**src/rtl/benes_xbar_pipe.sv**
```systemverilog
// Pipelined N-lane Benes permutation crossbar with valid/ready flow control and a
// double-buffered routing table. Define BXP_PERF_CNT_EN to add beat/stall counters.
module benes_xbar_pipe #(
  parameter int N          = 8,
  parameter int LOG_N      = 3,
  parameter int DATA       = 16,
  parameter int PIPE_EVERY = 2,
  parameter int STG_W      = 3
) (
  input  logic                 clk,
  input  logic                 rst,
  input  logic                 in_valid,
  output logic                 in_ready,
  input  logic [N*DATA-1:0]    in_data,
  output logic                 out_valid,
  input  logic                 out_ready,
  output logic [N*DATA-1:0]    out_data,
  input  logic                 cfg_we,
  input  logic [STG_W-1:0]     cfg_stage,
  input  logic [N/2-1:0]       cfg_sel,
  input  logic                 cfg_commit,
  output logic                 cfg_busy
`ifdef BXP_PERF_CNT_EN
  ,
  output logic [31:0]          perf_beats,
  output logic [31:0]          perf_stall
`endif
);

  localparam int S = 2*LOG_N - 1;
  localparam int R = (S + PIPE_EVERY - 1) / PIPE_EVERY;
  localparam int W = N*DATA;

  typedef enum logic [1:0] {RUN, DRAIN, SWAP} state_e;

  state_e         state_q, state_d;
  logic [N/2-1:0] act_q [S];
  logic [N/2-1:0] shd_q [S];
  logic [R-1:0]   vld_q;
  logic [W-1:0]   rank_q [R];
  logic [W-1:0]   rank_in [R];
  logic [W-1:0]   col_in [S];
  logic [W-1:0]   col_out [S];
  logic [R-1:0]   load;
  logic [R-1:0]   up_vld;
  logic           accept;

  // Switch columns: each column is fed either by the previous column or, at the
  // start of a register segment, by the preceding rank (or the input port).
  for (genvar s = 0; s < S; s++) begin : g_col
    localparam int D = (s < LOG_N) ? (LOG_N - 1 - s) : (s - LOG_N + 1);
    logic [W-1:0] xo;
    if (s % PIPE_EVERY == 0) begin : g_head
      if (s == 0) begin : g_first
        assign col_in[s] = in_data;
      end else begin : g_rank
        assign col_in[s] = rank_q[s/PIPE_EVERY - 1];
      end
    end else begin : g_chain
      assign col_in[s] = col_out[s-1];
    end
    for (genvar p = 0; p < N; p++) begin : g_sw
      if (((p >> D) & 1) == 0) begin : g_pair
        localparam int Q = p | (1 << D);
        localparam int J = ((p >> (D + 1)) << D) | (p & ((1 << D) - 1));
        assign xo[p*DATA +: DATA] = act_q[s][J] ? col_in[s][Q*DATA +: DATA]
                                                : col_in[s][p*DATA +: DATA];
        assign xo[Q*DATA +: DATA] = act_q[s][J] ? col_in[s][p*DATA +: DATA]
                                                : col_in[s][Q*DATA +: DATA];
      end
    end
    assign col_out[s] = xo;
  end

  for (genvar k = 0; k < R; k++) begin : g_rank_in
    localparam int LAST = ((k + 1)*PIPE_EVERY - 1 < S) ? ((k + 1)*PIPE_EVERY - 1) : (S - 1);
    assign rank_in[k] = col_out[LAST];
  end

  // A rank may load when empty or when its content moves on this same cycle.
  always_comb begin
    logic nxt;
    load = '0;
    nxt  = out_ready;
    for (int k = R - 1; k >= 0; k--) begin
      nxt     = !vld_q[k] || nxt;
      load[k] = nxt;
    end
  end

  assign in_ready = !rst && (state_q == RUN) && load[0];
  assign accept   = in_valid && in_ready;

  always_comb begin
    up_vld    = '0;
    up_vld[0] = accept;
    for (int k = 1; k < R; k++) up_vld[k] = vld_q[k-1];
  end

  always_ff @(posedge clk or posedge rst) begin
    if (rst) begin
      vld_q <= '0;
      for (int k = 0; k < R; k++) rank_q[k] <= '0;
    end else begin
      for (int k = 0; k < R; k++) begin
        if (load[k]) begin
          vld_q[k] <= up_vld[k];
          if (up_vld[k]) rank_q[k] <= rank_in[k];
        end
      end
    end
  end

  assign out_valid = vld_q[R-1];
  assign out_data  = rank_q[R-1];
  assign cfg_busy  = (state_q != RUN);

  // Commit waits for every rank to empty so no beat ever sees a mixed table.
  always_comb begin
    state_d = state_q;
    case (state_q)
      RUN:     if (cfg_commit) state_d = DRAIN;
      DRAIN:   if (vld_q == '0) state_d = SWAP;
      SWAP:    state_d = RUN;
      default: state_d = RUN;
    endcase
  end

  always_ff @(posedge clk or posedge rst) begin
    if (rst) begin
      state_q <= RUN;
      for (int s = 0; s < S; s++) begin
        act_q[s] <= '0;
        shd_q[s] <= '0;
      end
    end else begin
      state_q <= state_d;
      for (int s = 0; s < S; s++) begin
        if (cfg_we && (int'(cfg_stage) == s)) shd_q[s] <= cfg_sel;
        if (state_q == SWAP) act_q[s] <= shd_q[s];
      end
    end
  end

`ifdef BXP_PERF_CNT_EN
  logic [31:0] beats_q, stall_q;

  always_ff @(posedge clk or posedge rst) begin
    if (rst) begin
      beats_q <= '0;
      stall_q <= '0;
    end else begin
      if (out_valid && out_ready && (beats_q != 32'hFFFF_FFFF)) beats_q <= beats_q + 32'd1;
      if (out_valid && !out_ready && (stall_q != 32'hFFFF_FFFF)) stall_q <= stall_q + 32'd1;
    end
  end

  assign perf_beats = beats_q;
  assign perf_stall = stall_q;
`endif

endmodule
```
**config.mk**
```make
export PLATFORM = asap7
export DESIGN_NAME = benes_xbar_pipe
export DESIGN_NICKNAME = d
export VERILOG_FILES = /design/src/rtl/benes_xbar_pipe.sv
export SDC_FILE = /design/constraint.sdc
export NUM_CORES = 1
export LEC_CHECK = 0
export ABC_AREA = 0
export BUFFER_PORTS_ARGS = -buffer_cell BUFx3_ASAP7_75t_R
export CORE_MARGIN = 3
export CORE_UTILIZATION = 40
export CORNER = BC
export CTS_CLUSTER_DIAMETER = 20
export DETAILED_ROUTE_END_ITERATION = 8
export GPL_ROUTABILITY_DRIVEN = 0
export PLACE_DENSITY = 0.58
export SYNTH_ARGS = -nofsm -noshare
export SYNTH_HDL_FRONTEND = slang
export SYNTH_SLANG_ARGS = --single-unit
```
**constraint.sdc**
```tcl
# times in ps, capacitances in fF
create_clock -name clk -period 1385 [get_ports clk]
set_input_delay 69.25 -clock clk [delete_from_list [all_inputs] [get_ports clk]]
set_output_delay 69.25 -clock clk [all_outputs]
set_load 2 [all_outputs]
```
==> reports/results.ini, run 1 <==
[sta]
min_period_ps=461.3
fin_hold_ws_ps=6.822
slew_violations=0
period_share=0.3331
finClkSkew_ps=11.18
fmax_mhz=2168
max_slew_margin=0.2411
setup_violations=0
tightest_slew_ps=242.9
finalHoldViolations=0
setup_tns_ps=0
rsz0062_at_grt=no

[clock_network]
cts_max_path_buffers=3
tritoncts=built
hold_buffers=0
clk_latency_ps=76
clkSinkCount=429
ctsResizeCount=0
cts_root_buf=BUFx8
cts.htree.levels=1
postCtsSetupRepairBufs=0
clk_pin_slew_ps=16
numCtsBuffers=23

[pwr]
p_sw_frac=0.3972
internal-power_mw=1.809
power_leakage_nw=218.8
switching_power_mw=1.192
power.share.combinational=0.550
ir_worst_vdd_mv=2.087
power_frac_clock=0.113
seqPwrFrac=0.337
power_density_mw_per_mm2=6967

[synth]
seq_area_frac_synth=0.4186
synth_area_um2=388.5
yosys_warnings=1
ys_ff_latch=429
synthCells=2983
syn_avg_cell_area_um2=0.1302
yosysUniqueCellTypes=20

[critical_path]
path_class=reg2reg
required_ps=1440
rrSetupSlack_ps=924
start_kind=flop
cp.arrival_ps=517
r2r_start=state_q[0]$_DFFE_PP0P_
cp_max_fo=95
ff2ff_path_depth=4
rr_endpoint=col_in[327]$_DFFE_PP0P_
cp-end-kind=flop

[detailed_routing]
dr.pass1.iters=4
drt_iter0_markers=1094
antenna_left=0
drc_errors=0
vias_per_cell=7.866
drt-total-wl_mm=11.58
wl_per_cell_um=3.059
via_count=29773

[final_layout]
fin_util=0.4499
nFillCells=5265
final_cells=3785
area_growth_pct=10.86
drive_gt1_frac=0.3430
nets=3625
antenna_cells=0

[placed_design]
dp_hpwl_mm=9.054
placed_cells=3745
io_buffers=271

[die]
rows=114
coreArea_um2=957.4
ios=272
die-area_mm2=0.001381
die_w_um=37.16
initial_core_util=0.4058
die_h_um=37.16

[global_route]
grt_pass1_wl_mm=16.16
overflow=0
grt_usage=0.09549
grt_pass1_vias=23873
grt_max_degree=105

[hold_path]
worstHoldPathType=in2async

[run_status]
status=finished clean

[run]
maxCapViolCount=0

-- kinds of logic (layout without fill, tap and decap cells) --
logic type             count (synthesis)  count (layout)  share of synthesized area
AOI/OAI and AO/OA                   1259            1259                     0.3459
buffers and inverters                725             813                     0.1068
and+or+nand+nor                      569             569                     0.1286
DFF                                  429             429                     0.4186
other                                  1             429                  0.0001126
-- flip-flops by register name (all words and copies together) (netlist names) --
register / cells
shd_q: 20
col_in: 256
vld_q: 3
act_q: 20
state_q: 2
out_data: 128
-- synthesized netlist by cell type, drive strengths merged --
master / n / share of area
TIEHI: 1 / 0.00011
AND4: 2 / 0.00053
DFFASRHQN: 429 / 0.42
AOI21: 20 / 0.0060
AND5: 2 / 0.00060
AND3: 20 / 0.0045
OA21: 340 / 0.089
INV: 472 / 0.053
OAI21: 128 / 0.038
NOR2: 2 / 0.00045
BUF: 253 / 0.054
NAND2: 535 / 0.12
OA211: 513 / 0.15
OR2: 2 / 0.00045
AO21: 258 / 0.058
OR4: 6 / 0.0016
-- metal layers --
| layer | routed length (um) | GRT usage |
|---|---|---|
| M2 | 4556 | 0.2349 |
| M5 | 386 | 0.02084 |
| M4 | 1290 | 0.02843 |
| M3 | 5345 | 0.1825 |
| M7 | 0 | 0 |
| M6 | 0 | 0 |
-- worst max-delay path, stage by stage, from the launching register on --
cell and delay, ps:
DFFASRHQNx1 97, AND5x2 98, BUFx6f 63, BUFx6f 39
OA21x2 35
-- placed cells by master (no fill, tap or decap), types with 2 or more instances in the layout --
cell / netlist / final
OR2x2: 2 / 2
OAI21x1: 128 / 128
INVx1: 472 / 471
AND3x1: 20 / 20
BUFx6f: 2 / 6
BUFx8: 0 / 8
OA21x2: 340 / 340
AOI21x1: 20 / 20
BUFx16f: 0 / 20
BUFx3: 7 / 295
DFFASRHQNx1: 429 / 429
TIEHIx1: 1 / 429
BUFx2: 231 / 3
INVx3: 0 / 6
NAND2x1: 535 / 535
BUFx12: 0 / 2
OA211x2: 513 / 513
AND4x1: 2 / 2
OR4x1: 6 / 6
AO21x1: 258 / 257
-- final cells by class --
cell class                      instances  area (um^2)  area share
Clock buffer                           33        8.500     0.01974
Clock inverter                          7       0.5540    0.001286
Inverter                              472        20.67     0.04800
Multi-Input combinational cell       1828        184.6      0.4285
Sequential cell                       429        162.6      0.3776
Tap cell                              286        8.340     0.01936
Tie cell                              429        18.76     0.04357
Timing Repair Buffer                  301        26.68     0.06195
-- metrics by stage --
stage | area, um^2 | power, mW | setup slack [ps]
floorplan | 407.2 | 2.341 | 172.7
global placement | 421.7 | 2.658 | 946.5
detailed placement | 421.7 | 2.664 | 947.5
finish | 430.7 | 3.001 | 923.7
global route | 430.7 | 3.098 | 918.5
CTS | 430.7 | 2.998 | 955.9
-- power by group through the flow --
| stage | Sequential [mW] | Clock [mW] | Combinational [mW] |
|---|---|---|---|
| after floorplan | 0.983 | 0 | 1.36 |
| after global placement | 1.02 | 0 | 1.63 |
| after detailed placement | 1.02 | 0 | 1.64 |
| after CTS | 1.01 | 0.343 | 1.64 |
| after global routing | 1.02 | 0.355 | 1.72 |
| final | 1.01 | 0.340 | 1.65 |
-- worst max-delay path by stage --
stage	from	end	slack, ps	cells after the start
CTS	state_q[0]$_DFFE_PP0P_	col_in[294]$_DFFE_PP0P_	956	4
floorplan	rst	col_in[256]$_DFFE_PP0P_	173	6
detailed placement	rst	col_in[325]$_DFFE_PP0P_	947	6
global route	state_q[0]$_DFFE_PP0P_	col_in[300]$_DFFE_PP0P_	918	5
finish	state_q[0]$_DFFE_PP0P_	col_in[327]$_DFFE_PP0P_	924	4
global placement	rst	col_in[291]$_DFFE_PP0P_	947	6
No activity file was read; power rests on OpenSTA's default activity.
==> run 2: changes to the inputs <==
ABC_AREA = 1   (was 0)
PLACE_DENSITY = 0.6   (was 0.58)
clock period = 382 ps   (was 1385 ps; I/O delays follow)
==> run 2 against run 1 <==
Effect of this change: flip-flop and latch count unchanged; critical endpoint is now in_ready; final area up 20%; synthesized cell count up 15%; critical path depth up 1; clock power rose to 3.8 times the previous value; register-to-register slack worse by 840 ps; critical path type is now reg2out.
==> reports/results.ini, run 2 <==
[sta]
setup_violations=0
setup_tns_ps=0
rsz0062_at_grt=no
min_period_ps=314.9
max_slew_margin=0.3212
finalHoldViolations=0
finalWorstSetupSlack_ps=67.07
tightest_slew_ps=217.2
slew_violations=0
fmax_mhz=3175
period_share=0.8244
finClkSkew_ps=10.69

[critical_path]
r2r_start=state_q[0]$_DFFE_PP0P_
cp-end-kind=output port
ff2ff_path_depth=7
rr_endpoint=col_in[345]$_DFFE_PP0P_
worst-path-buf-inv=2
path_depth=5
cp.arrival_ps=296
endpoint=in_ready
start_kind=flop
cp_max_fo=17
required_ps=363
path_class=reg2out
cp_top_family=flip-flops
crit_slowest_cell=DFFASRHQNx1
startpoint=state_q[0]$_DFFE_PP0P_
cpPeakStageDelay_ps=80
crit_chain=NAND2x2 -> NOR2x2 -> OAI21x1 -> INVx1 -> BUFx3
rrSetupSlack_ps=81

[run]
maxCapViolCount=0

[clock_network]
ctsResizeCount=0
tritoncts=built
postCtsSetupRepairBufs=0
clk_latency_ps=77
cts_root_buf=BUFx8
hold_buffers=625
numCtsBuffers=24
cts.htree.levels=1
clk_pin_slew_ps=17
cts_max_path_buffers=3
clkSinkCount=429

[synth]
synth_area_um2=424.4
synth_area_leader_cell=DFFASRHQNx1
synth_common_cells=NAND2x1, INVx1, DFFASRHQNx1
seq_area_frac_synth=0.3832
yosys_warnings=1
synthCells=3427
ys.flop_type=DFFASRHQNx1
ys_async_sr_fraction=1.000
synthTopCellsByArea=DFFASRHQNx1, NAND2x1, OAI21x1, AO21x1, AOI21x1
yosysUniqueCellTypes=23
synth_most_common_cell=NAND2x1
syn_avg_cell_area_um2=0.1238
yosys.area.top_type_share=0.3832
ys_ff_latch=429

[die]
die-area_mm2=0.001488
die_w_um=38.57
initial_core_util=0.4063
coreArea_mm2=0.001044
die_h_um=38.57
ios=272
rows=119

[final_layout]
regArea_um2=162.6
antenna_cells=0
largest_reg_flops=256
area_growth_pct=22.24
nets=4754
final_cell_mix=BUFx2, NAND2x1, INVx1
multi_input_area_um2=220.3
drive_gt1_frac=0.2919
final_common_cell=BUFx2
nFillCells=5781

[global_route]
overflow=0
grt_max_degree=76
grt_pass1_wl_mm=17.87
grt_usage=0.09681
grt_pass1_vias=28985

[placed_design]
dp_slack_ps=119.9
io_buffers=271
dp_hpwl_mm=9.679

[detailed_routing]
drc_errors=0
via_count=32681
dr.pass1.iters=4
wl_m4_mm=1.489
drt_iter0_markers=665
wl_per_cell_um=2.492
drt-total-wl_mm=12.28
vias_per_cell=6.630
drt-m2-wl_mm=4.705
antenna_left=0
route.m3.wl_mm=5.697

[pwr]
p_sw_frac=0.4584
seqPwrFrac=0.274
power_mw=12.92
power_leakage_nw=259.0
power_frac_clock=0.100
internal-power_mw=6.994
ir_worst_vdd_mv=10.93
power_density_mw_per_mm2=24900
switching_power_mw=5.921
power.share.combinational=0.626

[hold_path]
worstHoldPathType=in2reg

[run_status]
status=finished clean

run 2: power by group through the flow:
| stage | clock (mW) | sequential, mW | combinational (mW) |
|---|---|---|---|
| final | 1.30 | 3.53 | 8.08 |
| after global routing | 1.35 | 3.58 | 8.46 |
| after CTS | 1.31 | 3.54 | 8.06 |
| after detailed placement | 0 | 3.58 | 7.32 |
| after global placement | 0 | 3.58 | 7.27 |
| after floorplan | 0 | 3.31 | 6.23 |
run 2: per-layer routing:
layer	global-route usage	vias to the layer above	share of wire
M6	0	0	0
M1	-	12612	-
M7	0	-	0
M3	0.1886	1767	0.46
M4	0.03639	185	0.12
M5	0.01976	0	0.032
M2	0.2284	18117	0.38
run 2: cells by family (layout without fill, tap and decap cells):
logic type             after synthesis  count (layout)  share of synthesized area
AOI/OAI and AO/OA                 1080            1080                     0.2709
other                                1             429                  0.0001031
DFF                                429             429                     0.3832
buffers and inverters              718            1494                    0.09795
and+or+nand+nor                   1199            1199                     0.2478
run 2: final cells by class:
cell class              count  share of cell area
clock buffers              34             0.01709
tie cells                 429             0.03617
flip-flops and latches    429              0.3135
well taps                 298             0.01675
multi-input cells        2279              0.4248
clock inverters            10            0.001686
inverters                 469             0.03980
repair buffers            981              0.1502
run 2: per-stage QoR:
stage / util / std cells / hold slack, ps / cell area, um^2
finish: 0.4967 / 4929 / 9.216 / 518.7
global route: 0.4967 / 4929 / 5.652 / 518.7
CTS: 0.4967 / 4929 / 1.305 / 518.7
detailed placement: 0.4437 / 4260 / 32.13 / 463.4
global placement: 0.4437 / 4260 / 34.00 / 463.4
floorplan: - / 3855 / 19.99 / 443.1
run 2: worst min path at each step:
stage | from | endpoint | slack [ps] | cells after the start
CTS | cfg_stage[2] | shd_q[10]$_DFFE_PP0P_ | 1 | 6
global route | cfg_stage[1] | shd_q[10]$_DFFE_PP0P_ | 6 | 5
finish | cfg_stage[2] | shd_q[10]$_DFFE_PP0P_ | 9 | 6
global placement | rst | shd_q[9]$_DFFE_PP0P_ | 34 | 2
floorplan | cfg_commit | state_q[0]$_DFFE_PP0P_ | 20 | 2
detailed placement | rst | shd_q[9]$_DFFE_PP0P_ | 32 | 2
run 2: tightest hold or removal path: stages:
cell,delay (ps)
BUFx2,10
BUFx3,12
NOR2x1,10
AND3x1,27
NAND2x1,14
OAI21x1,6
